$ cat config.mk
export PLATFORM = asap7
export DESIGN_NAME = mux_scanner
export DESIGN_NICKNAME = d
export VERILOG_FILES = /design/src/rtl/mux_scanner.sv
export SDC_FILE = /design/constraint.sdc
export NUM_CORES = 1
export LEC_CHECK = 0
export BUFFER_PORTS_ARGS = -buffer_cell BUFx2_ASAP7_75t_R
export CORE_AREA = 2.5 2.5 6.6 6.8
export CORNER = WC
export DETAILED_ROUTE_END_ITERATION = 16
export DIE_AREA = 0 0 9.1 9.3
export SLEW_MARGIN = 20
export SYNTH_ARGS = -nofsm -noshare
export SYNTH_HDL_FRONTEND = slang
export SYNTH_SLANG_ARGS = --single-unit
$ cat constraint.sdc
# times in ps, capacitances in fF
create_clock -name clk -period 390 [get_ports clk]
set_input_delay 39 -clock clk [delete_from_list [all_inputs] [get_ports clk]]
set_output_delay 39 -clock clk [all_outputs]
set_load 2 [all_outputs]
$ cat src/rtl/mux_scanner.sv
// -----------------------------------------------------------------------------
// mux_scanner
//
// N-channel data selector with a registered, flag-gated output. In manual
// mode the channel comes from `sel`. In scan mode the channel advances
// round-robin after DWELL enabled cycles on each channel. The active channel
// index is reported on cur_ch, and ch_tick pulses for one cycle whenever it
// changes.
//
// Optional build macro: SCAN_MASK_EN
//   When defined, the module gains a ch_mask input (1 = channel enabled).
//   - Scan advance skips disabled channels.
//   - An all-zero mask freezes scanning.
//   - Selecting a disabled channel forces valid_data to 0.
//   When undefined, every channel is treated as enabled.
//
// Ports:
//   clk        rising-edge system clock
//   rst        synchronous reset, active-high
//   data       CH_NUM*DATA_W channel bus, channel k at [k*DATA_W +: DATA_W]
//   sel        manual channel select
//   flag       output enable / scan run
//   scan       1 = auto-scan mode, 0 = manual mode
//   ch_mask    (SCAN_MASK_EN only) per-channel enable
//   valid_data registered selected data, 0 when gated off
//   cur_ch     registered active channel index
//   ch_tick    one-cycle pulse when cur_ch changes
// -----------------------------------------------------------------------------
module mux_scanner #(
    parameter int CH_NUM = 4,
    parameter int DATA_W = 1,
    parameter int SEL_W  = 2,
    parameter int DWELL  = 4
) (
    input  logic                     clk,
    input  logic                     rst,
    input  logic [CH_NUM*DATA_W-1:0] data,
    input  logic [SEL_W-1:0]         sel,
    input  logic                     flag,
    input  logic                     scan,
`ifdef SCAN_MASK_EN
    input  logic [CH_NUM-1:0]        ch_mask,
`endif
    output logic [DATA_W-1:0]        valid_data,
    output logic [SEL_W-1:0]         cur_ch,
    output logic                     ch_tick
);

    localparam int CNT_W = (DWELL > 1) ? $clog2(DWELL) : 1;
    localparam logic [CNT_W-1:0] CNT_LAST = CNT_W'(DWELL - 1);
    localparam logic [SEL_W:0]   CH_NUM_W = (SEL_W + 1)'(CH_NUM);

    typedef enum logic {
        MANUAL = 1'b0,
        SCAN   = 1'b1
    } mode_e;

    mode_e              mode;
    logic [CH_NUM-1:0]  ch_en;
    logic [DATA_W-1:0]  data_arr [CH_NUM];

    logic [SEL_W-1:0]   cur_ch_reg,     cur_ch_next;
    logic [CNT_W-1:0]   cnt_reg,        cnt_next;
    logic [DATA_W-1:0]  valid_data_reg, valid_data_next;
    logic               ch_tick_reg,    ch_tick_next;

    logic [SEL_W-1:0]   adv_ch;
    logic               adv_found;
    logic [SEL_W:0]     probe;

`ifdef SCAN_MASK_EN
    assign ch_en = ch_mask;
`else
    assign ch_en = '1;
`endif

    // Unpack the flat channel bus so the mux can be indexed by channel number.
    for (genvar gi = 0; gi < CH_NUM; gi++) begin : g_unpack
        assign data_arr[gi] = data[gi*DATA_W +: DATA_W];
    end

    // Nearest enabled channel above cur_ch, wrapping modulo CH_NUM.
    // If no other channel is enabled, the current channel is kept.
    always_comb begin
        adv_ch    = cur_ch_reg;
        adv_found = 1'b0;
        probe     = '0;
        for (int k = 1; k < CH_NUM; k++) begin
            probe = {1'b0, cur_ch_reg} + (SEL_W + 1)'(k);
            if (probe >= CH_NUM_W) begin
                probe = probe - CH_NUM_W;
            end
            if (!adv_found && ch_en[probe[SEL_W-1:0]]) begin
                adv_ch    = probe[SEL_W-1:0];
                adv_found = 1'b1;
            end
        end
    end

    // Mode takes effect on the same edge it is sampled.
    // The default dwell counter value of 0 means a scan entered from manual
    // mode gives the current channel a full DWELL.
    always_comb begin
        mode            = scan ? SCAN : MANUAL;
        cur_ch_next     = cur_ch_reg;
        cnt_next        = cnt_reg;
        valid_data_next = '0;
        ch_tick_next    = 1'b0;

        case (mode)
            MANUAL: begin
                cnt_next = '0;
                if ({1'b0, sel} < CH_NUM_W) begin
                    cur_ch_next = sel;
                end
            end
            SCAN: begin
                // An all-zero mask is treated like a pause. The hold below
                // also gates valid_data, since ch_en[cur_ch] is 0.
                if (flag && (ch_en != '0)) begin
                    if (cnt_reg == CNT_LAST) begin
                        cnt_next    = '0;
                        cur_ch_next = adv_ch;
                    end else begin
                        cnt_next = cnt_reg + CNT_W'(1);
                    end
                end
            end
            default: begin
                cnt_next = '0;
            end
        endcase

        // Output data is taken from the channel being loaded this edge, so
        // valid_data and cur_ch always refer to the same channel.
        if (flag && ch_en[cur_ch_next]) begin
            valid_data_next = data_arr[cur_ch_next];
        end
        ch_tick_next = (cur_ch_next != cur_ch_reg);
    end

    always_ff @(posedge clk) begin
        if (rst) begin
            cur_ch_reg     <= '0;
            cnt_reg        <= '0;
            valid_data_reg <= '0;
            ch_tick_reg    <= 1'b0;
        end else begin
            cur_ch_reg     <= cur_ch_next;
            cnt_reg        <= cnt_next;
            valid_data_reg <= valid_data_next;
            ch_tick_reg    <= ch_tick_next;
        end
    end

    assign valid_data = valid_data_reg;
    assign cur_ch     = cur_ch_reg;
    assign ch_tick    = ch_tick_reg;

endmodule
==> impl_metrics.json, run 1 <==
{
  "hp-class": "input port to flop",
  "crit_path_max_fanout": 4,
  "clk_latency_ps": 53,
  "cts_buffer_depth": 2,
  "place_area_um2": 7.25,
  "p_per_area_nw_per_um2": 4670,
  "synthDistinctLibCells": 21,
  "m3_length_um": 46,
  "post_drt_wl_per_cell_um": 1.28,
  "clk_pin_slew_ps": 20,
  "cts_tree": "done",
  "die_area_um2": 84.6,
  "cts-root-buf": "BUFx2",
  "cpPeakStageDelay_ps": 100,
  "cts_resized": 0,
  "rsz0062_at_grt": "false",
  "crit_chain": "OR4x1 -> AO221x1 -> AO221x1 -> OA211x2",
  "ys_async_sr_fraction": 0,
  "finalSetupViolCount": 0,
  "track_usage": 0.0174,
  "start_util": 0.344,
  "place_ws_ps": 40.1,
  "nNetsFinal": 71,
  "io_buffers": 13,
  "synth.avg_cell_area_um2": 0.125,
  "worst_slack_ps": 37.8,
  "synth_commonest_cells": "INVx1 (10), AND2x2 (6), DFFHQNx1 (6)",
  "fin_crit_sh": 0.903,
  "initialDrtViolationCount": 19,
  "die-width_um": 9.10,
  "cts_made_buffers": 3,
  "cpLargestDelayFamily": "compound AO/OA/AOI/OAI gates",
  "synth_most_common_cell": "INVx1",
  "p_leak_uw": 0.0745,
  "ys.flop_type": "DFFHQNx1",
  "die_h_um": 9.30,
  "n_fill_cell": 110,
  "row_count": 15,
  "max_freq_mhz": 2840,
  "dr_wl_m4_um": 25,
  "timing.setup.tns_ps": 0,
  "grt_max_degree": 9,
  "critPathSlowestCell": "DFFHQNx1",
  "worstMarginPinSlew_ps": 67.3,
  "final.min_clock_period_ps": 352,
  "vias": 397,
  "synth_area_leaders": "DFFHQNx1 (31%), AND2x2 (9.3%), AO31x2 (8.3%)",
  "arrival_ps": 397,
  "slew_headroom": 0.790,
  "syn-num-nets": 55,
  "hold_buffers": 0,
  "ys_seq_elements": 6,
  "synth_top_area_share": 0.310,
  "cts.sinks": 6,
  "drt-vias-per-instance": 4.46,
  "grt_pass1_vias": 394,
  "gp_congestion": 0.458,
  "firstDrtPassIters": 2,
  "ioPinCount": 14,
  "drv_cap": 0,
  "m2Wirelength_um": 36,
  "slew_viol_final": 0,
  "yosysTopAreaCell": "DFFHQNx1",
  "cpMostUsedCell": "AO221x1",
  "finalWirelength_um": 114,
  "highest_layer": "M5",
  "cp-start-kind": "flop",
  "postCtsSetupRepairBufs": 0,
  "drcViolationCount": 0,
  "hold_violations": 0,
  "crit_buf_inv": 0,
  "synth_cells": 45,
  "final_antenna_net_count": 0,
  "fin_area_um2": 7.46,
  "power_uw": 34.8,
  "critPathKind": "flop to flop",
  "drive_gt1_frac": 0.492,
  "num_antenna_cells": 0,
  "fin_skew_ps": 3.23,
  "irDropWorstVdd_uv": 1040,
  "seq_area_frac_synth": 0.310,
  "yosys_warnings": 1,
  "cp-end-kind": "flop",
  "place_hpwl_um": 103,
  "status": "finished, final reports clean",
  "synth_area_um2": 5.64,
  "overflow": 0,
  "grt_pass1_wl_um": 177,
  "areaGrowthSynthToFinish_pct": 32.3,
  "cp.required_ps": 435,
  "core_um2": 16.4,
  "htreeDepth": 1
}
routing by layer:
metal	vias up	track usage
M1	177	-
M3	17	0.0268
M5	0	0.00669
M4	7	0.0283
M6	0	0
M7	-	0
M2	196	0.0268
report_power, final:
group | total (uW) | internal, uW | switching (uW)
Clock | 11.1 | 6.07 | 5.06
Combinational | 7.87 | 4.35 | 3.47
Sequential | 15.8 | 15.2 | 0.567
area by class of cell:
class,count,area (um^2),area share
Clock buffer,3,0.219,0.0293
Inverter,11,0.496,0.0664
Multi-Input combinational cell,26,3.18,0.426
Sequential cell,6,1.75,0.234
Tap cell,30,0.875,0.117
Timing Repair Buffer,13,0.948,0.127
cells by family after synthesis:
kind of cell	synth area share
flip-flops	0.310
buffers and inverters	0.127
AO/OA/AOI/OAI	0.222
AND/OR/NAND/NOR	0.256
XOR/XNOR	0.0853
cells in the final DEF, fill, tap and decap left out:
master    Yosys  layout
OA211x2       1       1
NOR2x1        2       2
AO21x1        1       1
BUFx2         1      16
OR4x1         1       1
AO31x2        2       2
OAI21x1       1       1
OR3x1         1       1
XNOR2x2       1       1
AND2x2        6       6
AOI211x1      1       1
AND4x1        1       1
INVx1        10      10
AND3x1        2       2
XOR2x2        2       2
AO221x1       2       2
INVx2         1       1
NAND3x1       1       1
DFFHQNx1      6       6
AND5x1        1       1
final timing paths:
| check | from | to | slack (ps) | depth (start not counted) |
|---|---|---|---|---|
| worst min-delay path | rst | ch_tick$_SDFF_PP0_ | 3 | 2 |
| worst min register to register | cnt_reg[0]$_SDFFE_PP0P_ | ch_tick$_SDFF_PP0_ | 126 | 2 |
| worst max-delay path | cur_ch[0]$_SDFF_PP0_ | valid_data$_SDFF_PP0_ | 38 | 4 |
| worst max register to register | cur_ch[0]$_SDFF_PP0_ | valid_data$_SDFF_PP0_ | 38 | 4 |
metrics by stage:
step / hold WS, ps / instances / util
2_1_floorplan: 32.0 / 45 / -
3_3_place_gp: 60.2 / 86 / 0.442
3_5_place_dp: 60.8 / 86 / 0.442
4_1_cts: 2.74 / 89 / 0.455
5_1_grt: 3.14 / 89 / 0.455
6_report: 2.79 / 89 / 0.455
No activity file was read; power rests on OpenSTA's default activity.
==> run 2, diff against run 1 <==
Settings changed: BUFFER_PORTS_ARGS -buffer_cell BUFx2_ASAP7_75t_R to not set, CTS_BUF_LIST set to BUFx4_ASAP7_75t_R BUFx8_ASAP7_75t_R, DONT_BUFFER_PORTS set to 1.
==> run 2 against run 1 <==
- register-to-register slack improved by 3 ps
- clock power increased by 45%
- final cell count fell by 10%
- final area is 7.6% lower
- via count fell by 8.6%
- clock skew shrank 1.2 ps
- critical path depth is the same
- non-clock buffer count is 9 lower
- critical endpoint unchanged
- largest power group is now the clock network
==> impl_metrics.json, run 2 (synthesized netlist as in run 1, its figures left out) <==
{
  "die_h_um": 9.30,
  "p_leak_uw": 0.0667,
  "cpMostUsedCell": "AO221x1",
  "worstMarginPinSlew_ps": 66.8,
  "gp_congestion": 0.475,
  "fin_area_um2": 6.90,
  "place_area_um2": 6.37,
  "slew_viol_final": 0,
  "rsz0062_at_grt": "false",
  "hold_path.startpoint": "scan",
  "hold_slack_ps": 7.19,
  "cts-root-buf": "BUFx4",
  "cts_tree": "done",
  "r2r_cells": 4,
  "cts_made_buffers": 3,
  "cp.required_ps": 450,
  "final_common_cell": "INVx1",
  "post_drt_wl_per_cell_um": 1.48,
  "grt_max_degree": 7,
  "timing.setup.tns_ps": 0,
  "vias": 363,
  "cts_buffer_depth": 2,
  "cpPeakStageDelay_ps": 99,
  "core_um2": 16.4,
  "ioPinCount": 14,
  "p_per_area_nw_per_um2": 5520,
  "crit_chain": "OR4x1 -> AO221x1 -> AO221x1 -> OA211x2",
  "min_to": "cnt_reg[0]$_SDFFE_PP0P_",
  "hold_violations": 0,
  "final_antenna_net_count": 0,
  "fin_crit_sh": 0.895,
  "drive_gt1_frac": 0.400,
  "drv_cap": 0,
  "start_util": 0.344,
  "place_hpwl_um": 98.1,
  "die_area_um2": 84.6,
  "grt_pass1_wl_um": 179,
  "row_count": 15,
  "cts_resized": 0,
  "grt_pass1_vias": 396,
  "fin_skew_ps": 2.02,
  "hold_depth": 2,
  "crit_path_max_fanout": 4,
  "io_buffers": 0,
  "critPathSlowestCell": "DFFHQNx1",
  "clk_pin_slew_ps": 18,
  "drcViolationCount": 0,
  "finalSetupViolCount": 0,
  "cp-start-kind": "flop",
  "irDropWorstVdd_uv": 1520,
  "slew_headroom": 0.791,
  "drt-vias-per-instance": 4.54,
  "hp-class": "input port to flop",
  "cp-end-kind": "flop",
  "firstDrtPassIters": 2,
  "r2r-end": "valid_data$_SDFF_PP0_",
  "finalWirelength_um": 118,
  "critPathKind": "flop to flop",
  "overflow": 0,
  "clk_latency_ps": 65,
  "cts.sinks": 6,
  "final_cell_mix": "INVx1 (10), AND2x2 (6), DFFHQNx1 (6), BUFx2 (4), BUFx4 (3)",
  "rr_startpoint": "cur_ch[0]$_SDFF_PP0_",
  "num_antenna_cells": 0,
  "arrival_ps": 410,
  "htreeDepth": 1,
  "final.min_clock_period_ps": 349,
  "die-width_um": 9.10,
  "areaGrowthSynthToFinish_pct": 22.2,
  "crit_buf_inv": 0,
  "nNetsFinal": 62,
  "r2r_slack_ps": 41,
  "track_usage": 0.0179,
  "max_freq_mhz": 2860,
  "cpLargestDelayFamily": "compound AO/OA/AOI/OAI gates",
  "initialDrtViolationCount": 3,
  "status": "finished, final reports clean"
}
-- run 2: worst max path at each step --
stage,start,endpoint,slack [ps],cells past startpoint
after floorplan,cur_ch[0]$_SDFF_PP0_,valid_data$_SDFF_PP0_,28,5
after global routing,cur_ch[0]$_SDFF_PP0_,valid_data$_SDFF_PP0_,33,4
after global placement,cur_ch[0]$_SDFF_PP0_,valid_data$_SDFF_PP0_,43,4
final,cur_ch[0]$_SDFF_PP0_,valid_data$_SDFF_PP0_,41,4
after detailed placement,cur_ch[0]$_SDFF_PP0_,valid_data$_SDFF_PP0_,40,4
after CTS,cur_ch[0]$_SDFF_PP0_,valid_data$_SDFF_PP0_,40,4
-- run 2: stage by stage --
| stage | instances | power, uW | worst slack (ps) | utilization |
|---|---|---|---|---|
| floorplan | 45 | 22.0 | 28.0 | - |
| global placement | 74 | 21.9 | 43.2 | 0.388 |
| detailed placement | 74 | 21.9 | 39.9 | 0.388 |
| CTS | 80 | 38.2 | 39.8 | 0.420 |
| global route | 80 | 39.0 | 32.7 | 0.420 |
| finish | 80 | 38.0 | 40.8 | 0.420 |
-- run 2: timing repair --
action	in CTS	in global routing
hold endpoints to repair	3	0
setup buffers	0	0
hold buffers	3	0
-- run 2: cell type report --
| cell class | instances | area (um^2) |
|---|---|---|
| Fill cell | 94 | 9.51 |
| Clock buffer | 3 | 0.306 |
| Multi-Input combinational cell | 26 | 3.18 |
| Timing Repair Buffer | 4 | 0.292 |
| Sequential cell | 6 | 1.75 |
| Inverter | 11 | 0.496 |
| Tap cell | 30 | 0.875 |
-- run 2: layer usage --
layer | vias to the layer above | track usage | part of all wire | wire, um
M3 | 20 | 0.0268 | 0.38 | 45
M4 | 7 | 0.0253 | 0.20 | 24
M1 | 159 | - | - | -
M6 | 0 | 0 | 0 | 0
M7 | - | 0 | 0 | 0
M2 | 177 | 0.0293 | 0.32 | 38
M5 | 0 | 0.00956 | 0.085 | 10
-- run 2: power breakdown --
group / leakage [uW] / switching (uW) / internal (uW)
registers: 0.0163 / 0.594 / 15.2
logic: 0.0455 / 2.65 / 3.44
clock network: 0.00495 / 5.32 / 10.7
total: 0.0667 / 8.57 / 29.4
==> run 3, diff against run 2 <==
Settings changed: CORE_AREA 2.5 2.5 6.6 6.8 to 1.2 1.2 5.3 5.5, DIE_AREA 0 0 9.1 9.3 to 0 0 6.5 6.7, REMOVE_ABC_BUFFERS set to 1.
==> run 3 against run 2 <==
- final area decreased by 1.1%
- worst hold slack improved by 0.91 ps
- global-route usage increased by 1.2 points
- clock-buffer cell count unchanged
- core utilization decreased by 0.44 points
- first-iteration DRC count increased by 100%
- via count decreased by 0.28%
- total power decreased by 0.88%
- critical path type unchanged
- largest cell class unchanged
- highest routed layer unchanged
==> impl_metrics.json, run 3 (synthesized netlist as in run 1, its figures left out) <==
{
  "hold_slack_ps": 8.09,
  "internal_power_uw": 29.3,
  "clockPowerShare": 0.422,
  "clk_pin_slew_ps": 17,
  "arrival_ps": 408,
  "slew_headroom": 0.793,
  "drv_cap": 0,
  "grt_max_degree": 7,
  "rr_startpoint": "cur_ch[0]$_SDFF_PP0_",
  "power_uw": 37.7,
  "initialDrtViolationCount": 6,
  "final_antenna_net_count": 0,
  "firstDrtPassIters": 2,
  "start_util": 0.344,
  "nNetsFinal": 61,
  "finalSetupViolCount": 0,
  "vias": 362,
  "irDropWorstVdd_uv": 1510,
  "r2r-end": "valid_data$_SDFF_PP0_",
  "row_count": 15,
  "m2Wirelength_um": 35,
  "hold_path.startpoint": "scan",
  "crit_path_max_fanout": 4,
  "p_per_area_nw_per_um2": 5530,
  "grt_pass1_wl_um": 148,
  "min_to": "cnt_reg[0]$_SDFFE_PP0P_",
  "grt_pass1_vias": 366,
  "io_buffers": 0,
  "p_leak_uw": 0.0651,
  "n_fill_cell": 99,
  "hold_violations": 0,
  "core_um2": 16.4,
  "m3_length_um": 37,
  "overflow": 0,
  "cts_buffer_depth": 2,
  "dr_wl_m4_um": 12,
  "slew_viol_final": 0,
  "areaGrowthSynthToFinish_pct": 20.9,
  "drcViolationCount": 0,
  "p_sw_frac": 0.221,
  "final_cell_mix": "INVx1 (10), AND2x2 (6), DFFHQNx1 (6), BUFx4 (3), BUFx2 (3)",
  "combinationalPowerShare": 0.158,
  "fin_cells": 79,
  "worstMarginPinSlew_ps": 66.1,
  "cts.sinks": 6,
  "die_area_um2": 43.6,
  "track_usage": 0.0299,
  "final.min_clock_period_ps": 349,
  "max_freq_mhz": 2870,
  "cp-end-kind": "flop",
  "r2r_slack_ps": 41,
  "num_antenna_cells": 0,
  "cts_made_buffers": 3,
  "drive_gt1_frac": 0.388,
  "die_h_um": 6.70,
  "finalWirelength_um": 96,
  "place_hpwl_um": 78.1,
  "cp.required_ps": 450,
  "htreeDepth": 1,
  "seq_power_share": 0.420,
  "die-width_um": 6.50,
  "cts_tree": "done",
  "cts-root-buf": "BUFx4",
  "post_drt_wl_per_cell_um": 1.22,
  "postCtsSetupRepairBufs": 0,
  "hold_depth": 2,
  "drt-vias-per-instance": 4.58,
  "fin_util": 0.416,
  "timing.setup.tns_ps": 0,
  "dp.cells": 73,
  "fin_crit_sh": 0.894,
  "gp_congestion": 0.451,
  "final_common_cell": "INVx1",
  "clk_latency_ps": 64,
  "netSwitchingPower_uw": 8.33,
  "fin_skew_ps": 1.26,
  "critPathKind": "flop to flop",
  "ioPinCount": 14,
  "cp-start-kind": "flop",
  "status": "finished, final reports clean",
  "hp-class": "input port to flop",
  "r2r_cells": 4,
  "crit_start": "cur_ch[0]$_SDFF_PP0_",
  "rsz0062_at_grt": "false"
}
run 3: changes by cell type in the layout (fill, tap and decap cells not counted):
| cell | previous run | this run |
|---|---|---|
| BUFx2 | 4 | 3 |
run 3: worst max path at each step:
stage                            end  slack, ps  cells after the start
4_1_cts        valid_data$_SDFF_PP0_         40                      4
6_report       valid_data$_SDFF_PP0_         41                      4
3_5_place_dp   valid_data$_SDFF_PP0_         42                      4
2_1_floorplan  valid_data$_SDFF_PP0_         55                      4
5_1_grt        valid_data$_SDFF_PP0_         33                      4
3_3_place_gp   valid_data$_SDFF_PP0_         44                      4
run 3: through the flow:
stage	worst slack, ps	cell area, um^2
final	41.3	6.82
after global routing	32.9	6.82
after CTS	39.9	6.82
after detailed placement	41.7	6.30
after global placement	44.1	6.30
after floorplan	54.7	5.42
run 3: layer usage:
layer	up-vias	global-route usage	share of wire
M4	9	0.0223	0.13
M7	-	0	0
M3	22	0.0457	0.39
M6	0	0	0
M5	0	0.0319	0.10
M2	174	0.0520	0.36
M1	157	-	-
run 3: worst max-delay path: stages (launching register included):
cell and delay, ps:
DFFHQNx1 98, OR4x1 80, AO221x1 64, AO221x1 49, OA211x2 52
run 3: repair_timing:
item                                   in CTS  in global routing
gates resized for setup                     0                  0
endpoints found under the hold margin       3                  0
hold buffers                                3                  0
run 3: area by class of cell:
| cell class | count | area (um^2) | share of cell area |
|---|---|---|---|
| multi-input combinational | 26 | 3.18 | 0.466 |
| sequential | 6 | 1.75 | 0.256 |
| tap | 30 | 0.875 | 0.128 |
| inverter | 11 | 0.496 | 0.0726 |
| clock buffer | 3 | 0.306 | 0.0449 |
| timing repair buffer | 3 | 0.219 | 0.0321 |
run 3: power by group through the flow:
stage	logic (uW)	registers (uW)	clock network, uW
floorplan	5.13	16.1	0
global placement	5.43	16.2	0
detailed placement	5.43	16.2	0
CTS	6.02	15.9	16.0
global route	6.31	15.9	16.9
finish	5.96	15.8	15.9
